`src/rtl/sr_latch_driver.sv`:
```
// Purpose : drives an external SR latch (s/r/en) from set/reset/toggle/hold commands,
//           with dead time before each pulse and a feedback check after it.
// Latency : accept at edge k -> GAP k+1..k+GAP, PULSE up to k+GAP+PULSE, CHECK next, ready at k+GAP+PULSE+2.
// Backpr. : cmd_ready high only in IDLE; commands presented while busy are ignored (no queuing).
// Ports   : clk, rst (sync, active-high); cmd_valid/cmd/cmd_ready command handshake;
//           q_fb latch feedback; s/r/en latch drive; q_model expected latch state;
//           done one-cycle strobe in CHECK; mismatch sticky feedback error flag.
module sr_latch_driver #(
    parameter int PULSE_CYCLES = 2,
    parameter int GAP_CYCLES   = 1
) (
    input  logic       clk,
    input  logic       rst,
    input  logic       cmd_valid,
    input  logic [1:0] cmd,
    output logic       cmd_ready,
    input  logic       q_fb,
    output logic       s,
    output logic       r,
    output logic       en,
    output logic       q_model,
    output logic       done,
    output logic       mismatch
);

    localparam logic [1:0] CMD_HOLD   = 2'b00;
    localparam logic [1:0] CMD_SET    = 2'b01;
    localparam logic [1:0] CMD_TOGGLE = 2'b11;

    localparam int MAX_CYCLES = (PULSE_CYCLES > GAP_CYCLES) ? PULSE_CYCLES : GAP_CYCLES;
    localparam int CW         = $clog2(MAX_CYCLES) + 1;

    typedef enum logic [1:0] {
        IDLE  = 2'd0,
        GAP   = 2'd1,
        PULSE = 2'd2,
        CHECK = 2'd3
    } state_t;

    state_t        state;
    logic [CW-1:0] cnt;
    logic          act_set;   // latched action: 1 = set pulse, 0 = reset pulse
    logic          accept;
    logic          next_act;

    assign accept = cmd_valid && cmd_ready && (cmd != CMD_HOLD);

    // Toggle is resolved against the model at accept time, so a toggle
    // always produces the opposite of the state we believe the latch holds.
    assign next_act = (cmd == CMD_SET) || ((cmd == CMD_TOGGLE) && !q_model);

    always_ff @(posedge clk) begin
        if (rst) begin
            state     <= IDLE;
            cnt       <= '0;
            act_set   <= 1'b0;
            q_model   <= 1'b0;
            mismatch  <= 1'b0;
            s         <= 1'b0;
            r         <= 1'b0;
            en        <= 1'b0;
            done      <= 1'b0;
            cmd_ready <= 1'b1;
        end else begin
            done <= 1'b0;
            case (state)
                IDLE: begin
                    // hold commands are consumed here without leaving IDLE
                    if (accept) begin
                        act_set   <= next_act;
                        cnt       <= CW'(GAP_CYCLES - 1);
                        en        <= 1'b1;
                        cmd_ready <= 1'b0;
                        state     <= GAP;
                    end
                end
                GAP: begin
                    if (cnt == '0) begin
                        cnt   <= CW'(PULSE_CYCLES - 1);
                        s     <= act_set;
                        r     <= !act_set;
                        state <= PULSE;
                    end else begin
                        cnt <= cnt - CW'(1);
                    end
                end
                PULSE: begin
                    if (cnt == '0) begin
                        s       <= 1'b0;
                        r       <= 1'b0;
                        q_model <= act_set;
                        done    <= 1'b1;
                        state   <= CHECK;
                    end else begin
                        cnt <= cnt - CW'(1);
                    end
                end
                CHECK: begin
                    // q_model already reflects the pulse just issued
                    if (q_fb != q_model) begin
                        mismatch <= 1'b1;
                    end
                    en        <= 1'b0;
                    cmd_ready <= 1'b1;
                    state     <= IDLE;
                end
                default: begin
                    s         <= 1'b0;
                    r         <= 1'b0;
                    en        <= 1'b0;
                    cmd_ready <= 1'b1;
                    state     <= IDLE;
                end
            endcase
        end
    end

endmodule

```
`config.mk`:
```
export PLATFORM = ihp-sg13g2
export DESIGN_NAME = sr_latch_driver
export DESIGN_NICKNAME = d
export VERILOG_FILES = /design/src/rtl/sr_latch_driver.sv
export SDC_FILE = /design/constraint.sdc
export NUM_CORES = 1
export LEC_CHECK = 0
export ABC_AREA = 0
export BUFFER_PORTS_ARGS = -buffer_cell sg13g2_buf_2
export CAP_MARGIN = 20
export CORE_AREA = 20 20 83 86
export DETAILED_ROUTE_END_ITERATION = 7
export DIE_AREA = 0 0 103 106
export SLEW_MARGIN = 25
export SYNTH_ARGS = -nofsm -noshare
export SYNTH_HDL_FRONTEND = slang
export SYNTH_SLANG_ARGS = --single-unit
```
`constraint.sdc`:
```
create_clock -name clk -period 2.2 [get_ports clk]
set_input_delay 0.22 -clock clk [delete_from_list [all_inputs] [get_ports clk]]
set_output_delay 0.22 -clock clk [all_outputs]
set_load 0.02 [all_outputs]
```
==> results of run 1 <==
==> cells by family after synthesis <==
kind of cell | count (synthesis)
AO/OA/AOI/OAI | 18
XOR/XNOR | 1
buffers and inverters | 8
flip-flops | 12
multiplexers | 1
other | 1
AND/OR/NAND/NOR | 28
==> critical path, stage by stage, from the launching register on <==
cell,delay (ns)
dfrbpq_1,0.26
buf_1,0.18
nor2b_1,0.18
nand2_1,0.08
a221oi_1,0.11
==> flip-flops by register name, indices dropped and copies added (netlist names) <==
name       flops
cnt            2
state          2
act_set        1
cmd_ready      1
done           1
en             1
mismatch       1
q_model        1
r              1
s              1
==> stage by stage <==
stage	setup slack, ns	hold slack (ns)	power [mW]	instances
4_1_cts	1.25	0.200	0.512	95
3_5_place_dp	1.28	0.283	0.442	92
2_1_floorplan	1.44	0.295	0.425	80
3_3_place_gp	1.31	0.279	0.440	92
5_1_grt	1.14	0.196	0.534	95
6_report	1.25	0.210	0.508	95
==> cell type report <==
class | instances | area share (%)
multi-input cells | 48 | 35.2
tie cells | 12 | 6.57
inverters | 5 | 2.05
clock buffers | 3 | 2.05
repair buffers | 15 | 9.85
flip-flops and latches | 12 | 44.3
==> power groups by stage <==
stage / sequential (mW) / clock (mW) / combinational (mW)
6_report: 0.342 / 0.0710 / 0.0955
5_1_grt: 0.344 / 0.0830 / 0.108
4_1_cts: 0.342 / 0.0750 / 0.0951
3_5_place_dp: 0.348 / 0 / 0.0943
3_3_place_gp: 0.347 / 0 / 0.0936
2_1_floorplan: 0.349 / 0 / 0.0757
==> placed cells by master, fill, tap and decap left out, drive strengths merged <==
cell / n
nand3: 2
and2: 2
nor2: 4
o21ai: 7
or4: 1
tiehi: 12
nand2: 6
and4: 1
nor2b: 3
buf: 18
nand2b: 2
or2: 1
a221oi: 1
and3: 1
a21o: 1
mux2: 1
a22oi: 1
dfrbpq: 12
nor4: 3
a21oi: 8
xor2: 1
inv: 5
nor3: 2
==> layer usage <==
metal | vias up | part of all wire, %
Metal2 | 248 | 44
Metal3 | 4 | 55
Metal5 | - | 0
Metal1 | 289 | -
Metal4 | 0 | 0.73
==> worst max-delay path by stage <==
| stage | start | endpoint | slack [ns] |
|---|---|---|---|
| after global placement | state[1] | cnt[0] | 1.31 |
| after CTS | state[1] | cnt[0] | 1.25 |
| after floorplan | cmd_ready | act_set | 1.44 |
| after global routing | state[1] | cnt[0] | 1.14 |
| after detailed placement | state[1] | cnt[0] | 1.28 |
| final | state[1] | cnt[0] | 1.25 |
==> summary.txt, run 1 <==
Die
  • CORE AREA: 0.00377 sq mm
  • N_taps: 0
  • Core Rows: 16
  • Overall die area: 0.0109 sq mm
  • Starting density of the core: 30.3%
  • Die height: 106 um
  • Num ports: 13
  • Die Width: 103 um

Flow run
  • Max-cap violation count: 0

Yosys
  • Simple-Gate Fraction of Synth Area: 22.7%
  • Top cell type's share of synthesized area: 51.4%
  • YS warnings: 1
  • Most frequent cells after synthesis: dfrbpq_1 (12), a21oi_1 (8), o21ai_1 (7)
  • Largest family of logic cells by synthesized area: simple AND/OR/NAND/NOR gates
  • Main area contributors after synthesis: dfrbpq_1 (51%), a21oi_1 (6.3%), o21ai_1 (5.6%), buf_8 (4.1%), nand2_1 (3.2%)
  • Compound-Gate Fraction of Synth Area: 15.2%
  • Post-synthesis cell type count: 25
  • Area of the mapped netlist: 0.00114 sq mm
  • Leading register cell type out of synthesis: dfrbpq_1
  • Count leader, synth: dfrbpq_1
  • Seq cells post-synth: 12
  • Cell accounting for the most synthesized area: dfrbpq_1
  • Sequential area share after synthesis: 51.4%
  • Post-Synthesis Cells: 69
  • Syn_area_per_cell: 16.6 sq um
  • XOR/XNOR Fraction of Synth Area: 1.27%
  • Mux share of post-synthesis cell area: 1.59%

STA
  • Worst rel slew slack: 91.9%
  • Setup TNS after final layout: 0 ns
  • Worst-margin pin slew: 0.203 ns
  • Worst Skew: 0.00302 ns
  • Max Clk Rate: 1050 MHz
  • Minimum clock period: 0.951 ns
  • Final Hold Fails: 0
  • Pins Over Slew Limit: 0
  • Max-fanout violation count: 0
  • Period utilization: 43.2%
  • # setup viols final: 0
  • RSZ-0062 raised after global routing: false

Place
  • Post-DP HPWL: 1510 um
  • GPL Wtd Cong: 0.513
  • PortBufs: 12
  • Post-DP Area: 0.00130 sq mm

GRT
  • Vias in the first global route: 565
  • Initial antenna violation count: 0
  • Routing usage on Metal3: 5.13%
  • Layer with the highest usage: Metal2
  • Total Routing Usage GR: 2.70%
  • GRT overflow: 0
  • Metal2 Use GR: 5.70%
  • Global Route Metal4 Usage: 0%
  • Largest net degree at the start of global routing: 9
  • First-pass GRT wire length: 3250 um

Layout
  • Post-route cell area: 0.00133 sq mm
  • Diodes inserted: 0
  • Layout area overhead: 16.0%
  • Fillers: 251
  • Share of layout cells above drive strength 1: 16.8%
  • FF+latch area: 588 sq um
  • Fin util: 35.1%
  • Nets@finish: 103
  • Multi-input logic area: 466 sq um

Power and ir drop
  • Switching Fraction: 22.8%
  • Leak: 157 nW
  • NetSw: 116 uW
  • Cell area power density: 383 mW/mm^2
  • Peak supply drop: 2140 uV
  • Comb pwr share: 18.8%
  • Internal: 392 uW
  • Clock power frac: 14.0%
  • Seq pwr share: 67.2%

Detailed routing
  • Wire per inst: 20.1 um
  • First-pass detailed-route iteration total: 4
  • DR vias/cell: 5.69
  • Detail Route Metal4 WL: 14 um
  • Routed Antenna Nets: 0
  • Detailed Route WL: 1910 um
  • Initial DRC Count: 64
  • Routed vias: 541
  • Residual DRC: 0
  • Routed length on Metal2: 841 um
  • Metal3 wire length: 1050 um

Setup path
  • R2r setup slk: 1.25 ns
  • Crit Path Class: reg -> reg
  • Startpoint Class: register
  • Crit end category: register
  • Worst r2r src: state[1]
  • Max FO, Critical Path: 8
  • Worst EP arrival: 0.98 ns
  • Reg2reg end: cnt[0]
  • Worst R2R Path Depth: 4
  • Worst path required time: 2.23 ns

Clocking
  • CTS tree: done
  • Clk sinks: 12
  • Clk slew on worst S/H paths: 0.07 ns
  • CTS Buf Count: 3
  • Post-CTS setup buffers: 0
  • Hold_buf cts: 0
  • Resized cells post-CTS: 0
  • H-tree depth: 1
  • Clock root buffer master: buf_2
  • Longest Clk Path Bufs: 2
  • Worst-Skew Late Latency: 0.17 ns

Worst hold path
  • Worst Hold Class: in -> reg
  • Worst min-delay path startpoint: rst
  • Hold Path Stages: 2
  • End of the worst hold path: en

Outcome
  • Status: complete, no violations
No activity file was read; power rests on OpenSTA's default activity.
==> run 2: changes to the inputs <==
Settings changed: ABC_AREA 0 to 1.
Clock period 2.2 ns to 0.8 ns, I/O delays scaled along.
==> run 2 against run 1 <==
  * Global-route usage fell by 0.19 points
  * Critical path depth did not move
  * First-iteration DRC count fell by 27%
  * Critical endpoint is now act_set
  * Combinational power rose to 3.3 times the previous value
  * Total power rose to 2.9 times the previous value
  * Utilization rose by 1.1 points
  * Critical path type unchanged
  * Via count fell by 4.8%
  * Non-clock buffer count rose by 6
==> summary.txt, run 2 <==
STA
  • Final Hold Fails: 0 (unchanged)
  • Setup TNS after final layout: 0 ns (unchanged)
  • Max Clk Rate: 1300 MHz (was 1050 MHz)
  • Worst rel slew slack: 94.4% (was 91.9%)
  • Final Hold Slack: 0.0830 ns (was 0.210 ns)
  • RSZ-0062 raised after global routing: true (was false)
  • Worst-margin pin slew: 0.141 ns (was 0.203 ns)
  • Max-fanout violation count: 0 (unchanged)
  • Worst Skew: 0.00841 ns (was 0.00302 ns)
  • Minimum clock period: 0.770 ns (was 0.951 ns)
  • Pins Over Slew Limit: 0 (unchanged)
  • Period utilization: 96.2% (was 43.2%)
  • # setup viols final: 0 (unchanged)
  • Final setup margin: 0.0300 ns (was 1.25 ns)

Clocking
  • H-tree depth: 1 (unchanged)
  • Clock root buffer master: buf_2 (unchanged)
  • CTS tree: done (unchanged)
  • Clk sinks: 12 (unchanged)
  • Clk slew on worst S/H paths: 0.07 ns (about the same)
  • CTS Buf Count: 3 (unchanged)
  • Worst-Skew Late Latency: 0.17 ns (about the same)
  • Longest Clk Path Bufs: 2 (unchanged)

Setup path
  • Crit Path Class: reg -> reg (unchanged)
  • Worst EP arrival: 0.80 ns (was 0.98 ns)
  • CP Capture Point: act_set (was cnt[0])
  • Worst Path Buf+Inv: 1 (unchanged)
  • Critical path, cell by cell: nor2_1 > nand2_2 > buf_1 > a21oi_1 (was buf_1 > nor2b_1 > nand2_1 > a221oi_1)
  • Worst path required time: 0.83 ns (was 2.23 ns)
  • Worst r2r src: state[1] (unchanged)
  • Worst path slowest cell: dfrbpq_2 (was dfrbpq_1)
  • R2r setup slk: 0.03 ns (was 1.25 ns)
  • Slowest Stage Delay on Critical Path: 0.23 ns (was 0.26 ns)
  • Crit-path leading delay family: flip-flops (unchanged)
  • Critical Path Start: state[1] (unchanged)
  • Crit end category: register (unchanged)
  • Reg2reg end: act_set (was cnt[0])
  • Worst R2R Path Depth: 4 (unchanged)
  • WP depth: 4 (unchanged)
  • Max FO, Critical Path: 7 (was 8)
  • Startpoint Class: register (unchanged)

Power and ir drop
  • Cell area power density: 1060 mW/mm^2 (was 383 mW/mm^2)
  • Leak: 152 nW (was 157 nW)
  • Switching Fraction: 23.8% (was 22.8%)
  • Seq pwr share: 64.9% (was 67.2%)
  • Peak supply drop: 6560 uV (was 2140 uV)
  • Total power: 1.45 mW (was 508 uW)
  • Comb pwr share: 21.8% (was 18.8%)
  • Internal: 1.11 mW (was 392 uW)
  • NetSw: 345 uW (was 116 uW)
  • Clock power frac: 13.3% (was 14.0%)

Yosys
  • Sequential area share after synthesis: 55.4% (was 51.4%)
  • Count leader, synth: dfrbpq_1 (unchanged)
  • Main area contributors after synthesis: dfrbpq_1 (55%), a21oi_1 (8.5%), nand2_1 (6.8%), nor2_1 (5.5%), o21ai_1 (4.3%) (was dfrbpq_1 (51%), a21oi_1 (6.3%), o21ai_1 (5.6%), buf_8 (4.1%), nand2_1 (3.2%))
  • Top cell type's share of synthesized area: 55.4% (was 51.4%)
  • Leading register cell type out of synthesis: dfrbpq_1 (unchanged)
  • YS warnings: 1 (unchanged)
  • Seq cells post-synth: 12 (unchanged)
  • Post-synthesis cell type count: 16 (was 25)
  • Cell accounting for the most synthesized area: dfrbpq_1 (unchanged)
  • Most frequent cells after synthesis: dfrbpq_1 (12), a21oi_1 (10), nand2_1 (10) (was dfrbpq_1 (12), a21oi_1 (8), o21ai_1 (7))
  • Post-Synthesis Cells: 69 (unchanged)
  • Area of the mapped netlist: 0.00106 sq mm (was 0.00114 sq mm)
  • Syn_area_per_cell: 15.4 sq um (was 16.6 sq um)

Die
  • Overall die area: 0.0109 sq mm (unchanged)
  • N_taps: 0 (unchanged)
  • Die height: 106 um (unchanged)
  • Num ports: 13 (unchanged)
  • Core Rows: 16 (unchanged)
  • Die Width: 103 um (unchanged)
  • CORE AREA: 0.00377 sq mm (unchanged)
  • Starting density of the core: 28.1% (was 30.3%)

GRT
  • Vias in the first global route: 506 (was 565)
  • Largest net degree at the start of global routing: 9 (unchanged)
  • GRT overflow: 0 (unchanged)
  • Initial antenna violation count: 0 (unchanged)
  • First-pass GRT wire length: 2970 um (was 3250 um)
  • Total Routing Usage GR: 2.50% (was 2.70%)

Detailed routing
  • Routed Antenna Nets: 0 (unchanged)
  • Detailed Route WL: 1920 um (was 1910 um)
  • DR vias/cell: 4.95 (was 5.69)
  • Routed vias: 515 (was 541)
  • First-pass detailed-route iteration total: 4 (unchanged)
  • Initial DRC Count: 47 (was 64)
  • Wire per inst: 18.5 um (was 20.1 um)
  • Residual DRC: 0 (unchanged)

Place
  • GPL Wtd Cong: 0.468 (was 0.513)
  • PortBufs: 12 (unchanged)
  • Post-DP HPWL: 1470 um (was 1510 um)
  • Dpl cells: 97 (was 92)
  • Post-DP Area: 0.00129 sq mm (was 0.00130 sq mm)
  • Place WS: -0.00515 ns (was 1.28 ns)

Layout
  • Nets@finish: 112 (was 103)
  • Share of layout cells above drive strength 1: 28.8% (was 16.8%)
  • Layout area overhead: 28.9% (was 16.0%)
  • Diodes inserted: 0 (unchanged)
  • Post-Layout Cell Count: 104 (was 95)
  • Fin util: 36.3% (was 35.1%)
  • Post-route cell area: 0.00137 sq mm (was 0.00133 sq mm)
  • Fillers: 264 (was 251)
  • Largest registers: cnt (2), state (2) (unchanged)
  • Most common cell after layout, fill and taps aside: buf_2 (unchanged)
  • Most frequent cells in the layout: buf_2 (15), tiehi (12), a21oi_1 (9), dfrbpq_1 (9), buf_1 (9) (was buf_2 (15), dfrbpq_1 (12), tiehi (12))

Flow run
  • Max-cap violation count: 0 (unchanged)

Outcome
  • Status: complete, no violations (unchanged)

Worst hold path
  • Worst Hold Class: in -> reg (unchanged)
run 2: worst min-delay path by stage:
| stage | start | endpoint | slack (ns) | depth (start not counted) |
|---|---|---|---|---|
| floorplan | rst | en | 0.13 | 1 |
| global placement | rst | en | 0.26 | 2 |
| detailed placement | rst | en | 0.27 | 2 |
| CTS | rst | mismatch | 0.08 | 2 |
| global route | rst | mismatch | 0.08 | 2 |
| finish | rst | mismatch | 0.08 | 2 |
run 2: kinds of logic after synthesis:
| family | Yosys count | synth area share, % |
|---|---|---|
| buffers and inverters | 10 | 5.47 |
| and+or+nand+nor | 28 | 22.2 |
| AOI/OAI and AO/OA | 17 | 14.9 |
| other | 1 | 0.684 |
| DFF | 12 | 55.4 |
| xor gates and xnor gates | 1 | 1.37 |
run 2: timing repair:
action | CTS | global route
cloned | 0 | 0
setup buffers | 0 | 4
gates resized for setup | 1 | 7
hold buffers | 0 | 0
pin swaps | 1 | 4
endpoints found under the setup margin | 5 | 9
run 2: power groups by stage:
stage                     Combinational, mW  Sequential, mW  Clock, mW
after global routing                  0.351           0.946      0.224
after detailed placement              0.278           0.952          0
final                                 0.316           0.942      0.193
after global placement                0.271           0.950          0
after CTS                             0.279           0.937      0.201
after floorplan                       0.169           0.966          0
run 2: routing by layer:
| metal | wire (um) | up-vias | track usage (%) |
|---|---|---|---|
| Metal5 | 0 | - | 0 |
| Metal4 | 80 | 0 | 0 |
| Metal3 | 762 | 14 | 3.98 |
| Metal2 | 1080 | 210 | 6.39 |
| Metal1 | - | 291 | - |
run 2: final cells by class:
type | instances | area [sq um] | share of cell area (%)
Clock buffer | 3 | 27.2 | 1.99
Inverter | 10 | 58.1 | 4.24
Multi-Input combinational cell | 46 | 428 | 31.3
Sequential cell | 12 | 593 | 43.4
Tie cell | 12 | 87.1 | 6.37
Timing Repair Buffer | 21 | 174 | 12.7
==> run 3: changes to the inputs <==
Settings changed: RECOVER_POWER set to 100.
==> run 3 against run 2 <==
  * Wire length down 0.26%
  * Non-clock buffer count unchanged
  * Final cell count unchanged
  * Largest cell class unchanged
  * First-iteration DRC count unchanged
  * Register-to-register slack about the same
  * Critical path depth unchanged
  * Hold slack better by 0.00091 ns
  * Sequential cell count unchanged
  * Total power down 0.53%
  * Clock skew down 0.00054 ns
  * Global-route usage unchanged
  * Setup slack better by 0.0017 ns
==> summary.txt, run 3 (synthesized netlist as in run 2, its figures left out) <==
STA
  • Final setup margin: 0.0317 ns (was 0.0300 ns)
  • Final Hold Slack: 0.0839 ns (was 0.0830 ns)
  • Worst Skew: 0.00787 ns (was 0.00841 ns)
  • Setup TNS after final layout: 0 ns (unchanged)
  • RSZ-0062 raised after global routing: true (unchanged)
  • # setup viols final: 0 (unchanged)
  • Final Hold Fails: 0 (unchanged)
  • Max-fanout violation count: 0 (unchanged)
  • Max Clk Rate: 1300 MHz (about the same)
  • Worst rel slew slack: 94.4% (about the same)
  • Worst-margin pin slew: 0.141 ns (about the same)
  • Pins Over Slew Limit: 0 (unchanged)
  • Minimum clock period: 0.768 ns (was 0.770 ns)
  • Period utilization: 96.0% (was 96.2%)

Power and ir drop
  • Internal: 1.10 mW (was 1.11 mW)
  • Seq pwr share: 65.2% (was 64.9%)
  • Comb pwr share: 21.4% (was 21.8%)
  • Total power: 1.44 mW (was 1.45 mW)
  • Switching Fraction: 23.8% (about the same)
  • NetSw: 344 uW (was 345 uW)
  • Peak supply drop: 6560 uV (about the same)
  • Cell area power density: 1060 mW/mm^2 (about the same)
  • Leak: 152 nW (about the same)
  • Clock power frac: 13.4% (was 13.3%)

Layout
  • Largest registers: cnt (2), state (2) (unchanged)
  • Fillers: 269 (was 264)
  • Most common cell after layout, fill and taps aside: buf_1 (was buf_2)
  • Diodes inserted: 0 (unchanged)
  • Most frequent cells in the layout: buf_1 (16), tiehi (12), a21oi_1 (9), dfrbpq_1 (9) (was buf_2 (15), tiehi (12), a21oi_1 (9), dfrbpq_1 (9), buf_1 (9))
  • Layout area overhead: 27.7% (was 28.9%)
  • Nets@finish: 112 (unchanged)
  • Share of layout cells above drive strength 1: 22.1% (was 28.8%)
  • Fin util: 35.9% (was 36.3%)

Setup path
  • Crit end category: register (unchanged)
  • Startpoint Class: register (unchanged)
  • Max FO, Critical Path: 7 (unchanged)
  • R2r setup slk: 0.03 ns (about the same)
  • Crit Path Class: reg -> reg (unchanged)
  • Worst EP arrival: 0.80 ns (about the same)
  • Worst path required time: 0.83 ns (about the same)

Detailed routing
  • Detail Route Metal4 WL: 80 um (unchanged)
  • First-pass detailed-route iteration total: 4 (unchanged)
  • Initial DRC Count: 47 (unchanged)
  • Routed Antenna Nets: 0 (unchanged)
  • DR vias/cell: 4.92 (was 4.95)
  • Max layer used: Metal4 (unchanged)
  • Routed length on Metal2: 1080 um (about the same)
  • Detailed Route WL: 1920 um (about the same)
  • Routed vias: 512 (was 515)
  • Residual DRC: 0 (unchanged)
  • Wire per inst: 18.4 um (was 18.5 um)
  • Metal3 wire length: 762 um (unchanged)

Outcome
  • Status: complete, no violations (unchanged)

Clocking
  • Worst-Skew Late Latency: 0.17 ns (about the same)
  • Hold_buf cts: 0 (unchanged)
  • Clk slew on worst S/H paths: 0.07 ns (about the same)
  • Clk sinks: 12 (unchanged)
  • CTS tree: done (unchanged)
  • CTS Buf Count: 3 (unchanged)
  • Longest Clk Path Bufs: 2 (unchanged)
  • H-tree depth: 1 (unchanged)
  • Clock root buffer master: buf_2 (unchanged)

GRT
  • Initial antenna violation count: 0 (unchanged)
  • Vias in the first global route: 506 (unchanged)
  • First-pass GRT wire length: 2970 um (unchanged)
  • GRT overflow: 0 (unchanged)
  • Largest net degree at the start of global routing: 9 (unchanged)
  • Total Routing Usage GR: 2.50% (unchanged)

Flow run
  • Max-cap violation count: 0 (unchanged)

Place
  • Place WS: -0.00515 ns (unchanged)
  • Post-DP HPWL: 1470 um (unchanged)
  • PortBufs: 12 (unchanged)
  • GPL Wtd Cong: 0.468 (unchanged)

Die
  • Num ports: 13 (unchanged)
  • Core Rows: 16 (unchanged)
  • CORE AREA: 0.00377 sq mm (unchanged)
  • Die height: 106 um (unchanged)
  • Starting density of the core: 28.1% (unchanged)
  • Die Width: 103 um (unchanged)
  • N_taps: 0 (unchanged)
  • Overall die area: 0.0109 sq mm (unchanged)

Worst hold path
  • Worst Hold Class: in -> reg (unchanged)
[run 3: through the flow]
stage / cell area [sq um] / cells
after floorplan: 1140 / 80
after global placement: 1290 / 97
after detailed placement: 1290 / 97
after CTS: 1320 / 100
after global routing: 1360 / 104
final: 1360 / 104
[run 3: repair_timing]
| item | CTS | global route |
|---|---|---|
| endpoints found under the setup margin | 5 | 9 |
| gates resized for setup | 1 | 7 |
| setup buffers | 0 | 4 |
| pin swaps | 1 | 4 |
| endpoints found under the hold margin | 0 | 0 |
[run 3: area by class of cell]
type	count	area, sq um	area share, %
Sequential cell	12	593	43.8
Tie cell	12	87.1	6.43
Inverter	10	58.1	4.28
Clock buffer	3	27.2	2.01
Multi-Input combinational cell	46	428	31.6
Timing Repair Buffer	21	161	11.9
[run 3: metal layers]
layer / vias to the layer above / GRT usage (%)
Metal1: 291 / -
Metal2: 207 / 6.39
Metal3: 14 / 3.98
Metal4: 0 / 0
Metal5: - / 0
[run 3: worst max-delay path, stage by stage, from the launching register on]
cell and delay, ns:
dfrbpq_2 0.23, nor2_1 0.13, nand2_2 0.09, buf_1 0.08, a21oi_1 0.10
[run 3: final timing paths]
kind | startpoint | endpoint | cells after the start
min reg2reg | mismatch | mismatch | 2
max | state[1] | act_set | 4
min | rst | mismatch | 2
max reg2reg | state[1] | act_set | 4
[run 3: power groups by stage]
stage                     sequential (mW)  clock [mW]  combinational [mW]
after global routing                0.946       0.224               0.343
after CTS                           0.937       0.201               0.279
after detailed placement            0.952           0               0.278
after floorplan                     0.966           0               0.169
final                               0.941       0.193               0.309
after global placement              0.950           0               0.271
